===== src/rtl/ap_run_ctrl.sv =====
// ap_run_ctrl: sequences a batch of runs on an HLS core (ap_ctrl_hs) and times them.
// Build macro AP_RUN_CTRL_TIMEOUT_EN compiles in the WAIT-state timeout/abort.
module ap_run_ctrl #(
  parameter int          RUN_W   = 8,
  parameter int          CYC_W   = 32,
  parameter int unsigned TMO_CYC = 4096
) (
  input  logic             ap_clk,
  input  logic             ap_rst_n,
  input  logic             cmd_start,
  input  logic [RUN_W-1:0] cmd_runs,
  output logic             busy,
  output logic             batch_done,
  output logic             ap_start,
  input  logic             ap_ready,
  input  logic             ap_done,
  input  logic             ap_idle,
  output logic [RUN_W-1:0] run_idx,
  output logic [CYC_W-1:0] cyc_last,
  output logic [CYC_W-1:0] cyc_total,
  output logic             tmo_err
);

  typedef enum logic [2:0] {
    IDLE,
    PRE,
    START,
    WAIT,
    FIN
  } state_t;

  localparam logic [CYC_W-1:0] TMO_V = CYC_W'(TMO_CYC);

  state_t           state;
  logic [RUN_W-1:0] runs_q;
  logic [CYC_W-1:0] cnt;

  logic [CYC_W:0]   sum_w;
  logic [CYC_W-1:0] sum_sat;
  logic [CYC_W-1:0] cnt_nxt;
  logic             last_run;
  logic             run_end;
  logic             tmo_hit;

  assign sum_w   = {1'b0, cyc_total} + {1'b0, cnt};
  assign sum_sat = sum_w[CYC_W] ? '1 : sum_w[CYC_W-1:0];
  assign cnt_nxt = (&cnt) ? cnt : cnt + CYC_W'(1);

  assign last_run =
    ({1'b0, run_idx} + (RUN_W+1)'(1)) == {1'b0, runs_q};

  assign run_end =
    ((state == START) && ap_ready && ap_done) ||
    ((state == WAIT) && ap_done);

`ifdef AP_RUN_CTRL_TIMEOUT_EN
  // cnt already includes the current cycle, so the hit lands on cycle TMO_CYC
  assign tmo_hit = (state == WAIT) && !ap_done && (cnt >= TMO_V);
`else
  assign tmo_hit = 1'b0;
`endif

  // batch sequencer with registered outputs and run-cycle accounting
  always_ff @(posedge ap_clk or negedge ap_rst_n) begin
    if (!ap_rst_n) begin
      state      <= IDLE;
      runs_q     <= '0;
      cnt        <= '0;
      busy       <= 1'b0;
      batch_done <= 1'b0;
      ap_start   <= 1'b0;
      run_idx    <= '0;
      cyc_last   <= '0;
      cyc_total  <= '0;
      tmo_err    <= 1'b0;
    end else begin
      batch_done <= 1'b0;
      unique case (state)
        IDLE: begin
          if (cmd_start) begin
            busy      <= 1'b1;
            runs_q    <= cmd_runs;
            run_idx   <= '0;
            cyc_total <= '0;
            tmo_err   <= 1'b0;
            if (cmd_runs == '0) begin
              state      <= FIN;
              batch_done <= 1'b1;
            end else begin
              state <= PRE;
            end
          end
        end
        PRE: begin
          if (ap_idle) begin
            state    <= START;
            ap_start <= 1'b1;
            cnt      <= CYC_W'(1);
          end
        end
        START, WAIT: begin
          if (run_end) begin
            ap_start  <= 1'b0;
            cyc_last  <= cnt;
            cyc_total <= sum_sat;
            if (last_run) begin
              state      <= FIN;
              batch_done <= 1'b1;
            end else begin
              state   <= PRE;
              run_idx <= run_idx + RUN_W'(1);
            end
          end else if (tmo_hit) begin
            tmo_err    <= 1'b1;
            cyc_last   <= TMO_V;
            cyc_total  <= sum_sat;
            state      <= FIN;
            batch_done <= 1'b1;
          end else begin
            cnt <= cnt_nxt;
            if ((state == START) && ap_ready) begin
              ap_start <= 1'b0;
              state    <= WAIT;
            end
          end
        end
        FIN: begin
          busy  <= 1'b0;
          state <= IDLE;
        end
        default: state <= IDLE;
      endcase
    end
  end

endmodule


===== config.mk =====
export PLATFORM = asap7
export DESIGN_NAME = ap_run_ctrl
export DESIGN_NICKNAME = d
export VERILOG_FILES = /design/src/rtl/ap_run_ctrl.sv
export SDC_FILE = /design/constraint.sdc
export NUM_CORES = 1
export LEC_CHECK = 0
export BUFFER_PORTS_ARGS = -buffer_cell BUFx4_ASAP7_75t_R
export CAP_MARGIN = 20
export CELL_PAD_IN_SITES_DETAIL_PLACEMENT = 1
export CELL_PAD_IN_SITES_GLOBAL_PLACEMENT = 1
export CORE_ASPECT_RATIO = 0.6
export CORE_MARGIN = 0.5
export CORE_UTILIZATION = 52
export CORNER = TC
export DETAILED_ROUTE_END_ITERATION = 6
export PLACE_DENSITY_LB_ADDON = 0.1
export SYNTH_ARGS = -nofsm -noshare
export SYNTH_HDL_FRONTEND = slang
export SYNTH_SLANG_ARGS = --single-unit

===== constraint.sdc =====
# times in ps, capacitances in fF
create_clock -name ap_clk -period 1220 [get_ports ap_clk]
set_clock_uncertainty 20 [all_clocks]
set_input_delay 122 -clock ap_clk [delete_from_list [all_inputs] [get_ports ap_clk]]
set_output_delay 122 -clock ap_clk [all_outputs]
set_load 5 [all_outputs]

### Yosys cells after proc, flatten, opt, wreduce, memory -nomap -nowiden

Index checks and enable logic that the tools add are counted.

| storage, ports and cells | value |
|---|---|
| register bits after elaboration | 118 |

| operators by class | value |
|---|---|
| reductions and logical operators | 19 |
| add/sub/neg operators | 4 |
| multiplexer cells | 31 |
| equal/unequal tests | 12 |

Operators by type and width:

| operator | count |
|---|---|
| two-way mux 32 bit | 7 |
| one-hot mux 32 bit (2 select lines) | 2 |
| adder 32 x 32 -> 33 bit | 1 |
| adder 32 x 1 -> 32 bit (second input constant) | 1 |
| AND reduction 32 bit | 1 |
| two-way mux 8 bit | 3 |
| two-way mux 3 bit | 6 |
| one-hot mux 8 bit (2 select lines) | 1 |
| inequality test 2 bit (second input constant) | 6 |
| adder 8 x 1 -> 9 bit (second input constant) | 1 |
| == test 9 x 8 -> 1 bit | 1 |
| one-hot mux 3 bit (3 select lines) | 1 |
| AND reduction 3 bit | 3 |
| adder 8 x 1 -> 8 bit (second input constant) | 1 |
| logical NOT 8 bit | 1 |
| two-way mux 1 bit | 8 |
| AND reduction 4 bit | 2 |
| == test 3 x 2 -> 1 bit (second input constant) | 2 |
| one-hot mux 1 bit (2 select lines) | 3 |
| AND reduction 2 bit | 3 |
| nonzero test 2 bit | 3 |
| == test 3 x 1 -> 1 bit (second input constant) | 1 |
| == test 3 bit (second input constant) | 1 |
| logical AND 1 bit | 3 |
| 4 further kinds | 4 |

### Depth between registers and ports, before layout

| logic depth | value |
|---|---|
| depth after elaboration | 6 |
| mapped depth | 14 |
| mapped depth without buffers | 11 |

### Worst setup path after synthesis

Ideal clock, no wire load.

| timing | value |
|---|---|
| path kind | register to register |
| from | register cnt[0] |
| to | register cyc_total[8] |
| path buffers | 3 |
| setup slack | 748.5 ps |
| data arrival time | 431.6 ps |
| stages on the path, launching flop included | 15 |
| cells stage by stage | DFFASRHQNx1 BUFx2 OR2x2 FAx1 INVx1 MAJx2 MAJx2 OA31x2 OA211x2 OA211x2 BUFx6f NAND2x2 BUFx6f OR3x1 AND3x2 |

| on the way | value |
|---|---|
| cells in the longest elaborated chain, start to end | 4 |

Ends and longest elaborated chain:

| what | line | RTL |
|---|---|---|
| start, declared | 36 | `logic [CYC_W-1:0] cnt;` |
| start signal, assigned | 120 | `cnt <= cnt_nxt;` |
| adder 32 x 32 -> 33 bit | 45 | `assign sum_w = {1'b0, cyc_total} + {1'b0, cnt};` |
| two-way mux 32 bit | 46 | `assign sum_sat = sum_w[CYC_W] ? '1 : sum_w[CYC_W-1:0];` |
| two-way mux 32 bit | 102 | `if (run_end) begin` |
| one-hot mux 32 bit (2 select lines) | 78 | `unique case (state)` |
| end signal, assigned | 105 | `cyc_total <= sum_sat;` |
| end signal, assigned | 116 | `cyc_total <= sum_sat;` |
| end, declared | 20 | `output logic [CYC_W-1:0] cyc_total,` |

Every way passes these cells. The select of a mux whose other input is x is not followed.
A chain may end at the register's enable or synchronous reset.

### Final worst setup path

| timing | value |
|---|---|
| from | register cnt[0] |
| to | register cyc_total[7] |

The elaborated chain is that of the path after synthesis.

==> summary.md <==
| Metric | Value |
|---|---|
| Number of distinct library cells after synthesis | `45` |
| Iteration-0 DRC Markers | `191` |
| Leakage Power | `118 nW` |
| Actual transition at the worst max-transition pin | `252 ps` |
| Commonest cells post-synth | `DFFASRHQNx1_ASAP7_75t_R, INVx1_ASAP7_75t_R, OA21x2_ASAP7_75t_R` |
| First-pass GRT wire length | `4.34 mm` |
| Setup violators final | `0` |
| Worst hold slack across all endpoints | `22.8 ps` |
| Routed wirelength normalized by instance count | `2.39 µm` |
| Fraction of layout cells with a size suffix above 1 | `0.397` |
| Max H-tree Level | `4` |
| Dominant cells by area after synthesis | `DFFASRHQNx1_ASAP7_75t_R, OA21x2_ASAP7_75t_R, NAND2x1_ASAP7_75t_R` |
| Die span in x | `21.0 µm` |
| Buffer type at the clock tree root | `BUFx4_ASAP7_75t_R` |
| Final core utilization | `0.596` |
| Clock buffers created by TritonCTS | `17` |
| Data required time at the worst endpoint | `1263 ps` |
| Share of the synthesized area in the top cell type | `0.358` |
| Largest buffer count on any clock path | `2` |
| Final weighted congestion in routability-driven placement | `0.609` |
| Standard-cell rows | `44` |
| Number of setup buffers added after CTS | `0` |
| IR Drop Worst-Case VDD | `0.00153 V` |
| CP cell instances | `OR2x2, FAx1, INVx1, MAJx2, MAJx2, OA31x2, OA211x2, OA211x2, NAND2x2, OR3x1, OA211x2` |
| Most used flip-flop cell after synthesis | `DFFASRHQNx1_ASAP7_75t_R` |
| Starting density of the core | `0.527` |
| Max-capacitance violation count | `0` |
| Library cell appearing most often on the critical path | `OA211x2_ASAP7_75t_R` |
| Post-CTS Hold Fix Bufs | `0` |
| Synthesized area divided by synthesized cell count | `0.134 µm²` |
| Startpoint type of the worst setup path | `flip-flop` |
| Top-level port count | `90` |
| Total vias in the final route | `9312` |
| Port-buffer cells | `88` |
| Max-slew headroom | `0.214` |
| Crit end category | `flip-flop` |
| Placeable core region | `237 µm²` |
| Pre-CTS setup slack | `669 ps` |
| ANT nets after route | `0` |
| Worst Path Class, Setup | `reg2reg` |
| TritonCTS clock tree | `done` |
| Worst-path fanout max | `19` |
| Antenna diode instance count | `0` |
| Proportion of synthesized flip-flops having asynchronous set or reset | `1.00` |
| CTS sink count | `118` |
| Clock insertion delay at the later pin of the skew report | `86 ps` |
| Setup slack of the worst register-to-register path | `661 ps` |
| Flops & latches, synth | `118` |
| Cell at the slowest stage of the critical path | `DFFASRHQNx1_ASAP7_75t_R` |
| Share of synthesized area occupied by flip-flops and latches | `0.358` |
| Unrepaired setup endpoints after global routing | `false` |
| Clock slew at the register clock pins of the worst setup and hold paths | `15 ps` |
| Minimum period implied by the final worst setup slack | `559 ps` |
| Overall die height | `13.0 µm` |
| Launch point of the worst reg-to-reg path | `cnt[0]$_DFFE_PN0P_` |
| Arrival @ worst endpoint | `602 ps` |
| Number of instances in the synthesized netlist | `933` |
| Number of hold violations in the final report | `0` |
| Total number of nets in the final design | `1107` |
| Overflow after GRT | `0` |
| Number of global-route vias before repair | `8089` |
| Post-DR vias/cell | `7.81` |
| Delay of the slowest cell on the worst path | `87 ps` |
| Layout overhead on the synthesized area | `13.2%` |
| Post-synth design cell area | `125 µm²` |
| Pin count of the biggest net entering global routing | `67` |
| Critical register-to-register path endpoint | `cyc_total[7]$_DFFE_PN0P_` |
| DR pass1 iterations | `4` |
| Post-route fraction of the period consumed by the critical path | `0.458` |
| Worst-case setup margin in the final layout | `661 ps` |
| Worst min-delay path class | `in2async` |
| Half-perimeter wire length of the detailed placement result | `2.15 mm` |
| Run status | `finished, final reports clean` |
| Full die area | `274 µm²` |
| DRC violations left | `0` |
| Logic depth of the worst register-to-register path | `11` |
| All-layer global routing usage | `0.130` |
| Ys Warns | `1` |
| Total count of max-transition violations in the final report | `0` |
| Final total negative setup slack | `0 ps` |
| Cell type contributing the most total cell area after synthesis | `DFFASRHQNx1_ASAP7_75t_R` |
| Fmax | `1790 MHz` |
| Dominant cell by count in the synthesized netlist | `DFFASRHQNx1_ASAP7_75t_R` |
| Post_cts resized | `0` |
| Power density cells | `4460 nW/µm²` |
| Final wirelength | `2.85 mm` |
[layer usage]
metal	wire length [µm]	track usage	share of wire
M2	1340	0.376	0.47
M5	29	0.0200	0.010
M3	1150	0.209	0.40
M4	334	0.0370	0.12
M6	0	0	0
M7	0	0	0
[sequential cells by signal (all words and copies together) (netlist names)]
name        count
cnt            32
cyc_last       32
cyc_total      32
run_idx         8
runs_q          8
state           3
ap_start        1
batch_done      1
busy            1
[metrics by stage]
stage          cells  total power, mW  cell area [µm²]
2_1_floorplan   1050            0.430              130
3_3_place_gp    1161            0.501              136
3_5_place_dp    1161            0.504              136
4_1_cts         1192            0.631              142
5_1_grt         1192            0.651              142
6_report        1192            0.631              142
[cell usage in the layout, fill, tap and decap left out, drive strengths merged, types with 3 or more instances in the layout]
cell | netlist | layout
DFFASRHQN | 118 | 118
TIEHI | 1 | 118
BUF | 68 | 116
INV | 106 | 112
OA21 | 85 | 85
NAND2 | 74 | 74
OR3 | 55 | 55
AND2 | 43 | 43
AO21 | 41 | 41
OR2 | 39 | 39
XNOR2 | 38 | 38
XOR2 | 37 | 37
AND3 | 34 | 34
MAJ | 33 | 33
OA211 | 25 | 25
OR4 | 21 | 21
OAI21 | 20 | 20
AOI21 | 19 | 19
NOR2 | 15 | 15
AO32 | 9 | 9
OAI22 | 8 | 8
OR5 | 8 | 8
OA22 | 7 | 7
AO221 | 5 | 5
NAND3 | 5 | 5
AND4 | 4 | 4
OA221 | 3 | 3
[how the worst max path moves through the flow]
stage               slack [ps]               start                         to  cells past startpoint
floorplan                  748  cnt[0]$_DFFE_PN0P_   cyc_total[8]$_DFFE_PN0P_                     14
global placement           677  cnt[0]$_DFFE_PN0P_   cyc_total[8]$_DFFE_PN0P_                     11
detailed placement         669  cnt[0]$_DFFE_PN0P_  cyc_total[15]$_DFFE_PN0P_                     11
CTS                        667  cnt[0]$_DFFE_PN0P_  cyc_total[15]$_DFFE_PN0P_                     11
global route               650  cnt[0]$_DFFE_PN0P_   cyc_total[7]$_DFFE_PN0P_                     11
finish                     661  cnt[0]$_DFFE_PN0P_   cyc_total[7]$_DFFE_PN0P_                     11
[critical path, delay by kind of cell (launching register included)]
family | cells | cell delay (ps)
AO/OA/AOI/OAI | 4 | 175
buffers and inverters | 1 | 18
AND/OR/NAND/NOR | 3 | 132
flip-flops | 1 | 87
adder cells (fa/ha/maj) | 3 | 94
[cells by family after synthesis]
group / Yosys count / share of synthesized area
XOR/XNOR: 75 / 0.0965
buffers and inverters: 174 / 0.0817
other: 2 / 0.000699
flip-flops: 118 / 0.358
AND/OR/NAND/NOR: 300 / 0.220
AO/OA/AOI/OAI: 230 / 0.207
adder cells (fa/ha/maj): 34 / 0.0363
[report_power, final]
part | total, mW | leakage (nW) | internal, mW | switching [mW]
Clock | 0.127 | 7.25 | 0.0784 | 0.0486
Combinational | 0.315 | 92.4 | 0.147 | 0.169
Sequential | 0.189 | 18.7 | 0.147 | 0.0419
Total | 0.631 | 118 | 0.372 | 0.259
[cell type report]
class                           instances  area (µm²)
Clock buffer                           25        4.62
Tap cell                               88        2.57
Inverter                              106        4.67
Fill cell                            1715        95.8
Sequential cell                       118        44.7
Multi-Input combinational cell        639        70.0
Tie cell                              119        5.21
Timing Repair Buffer                   91        9.24
Clock inverter                          6       0.467
Power figures use the tool's default switching activity.
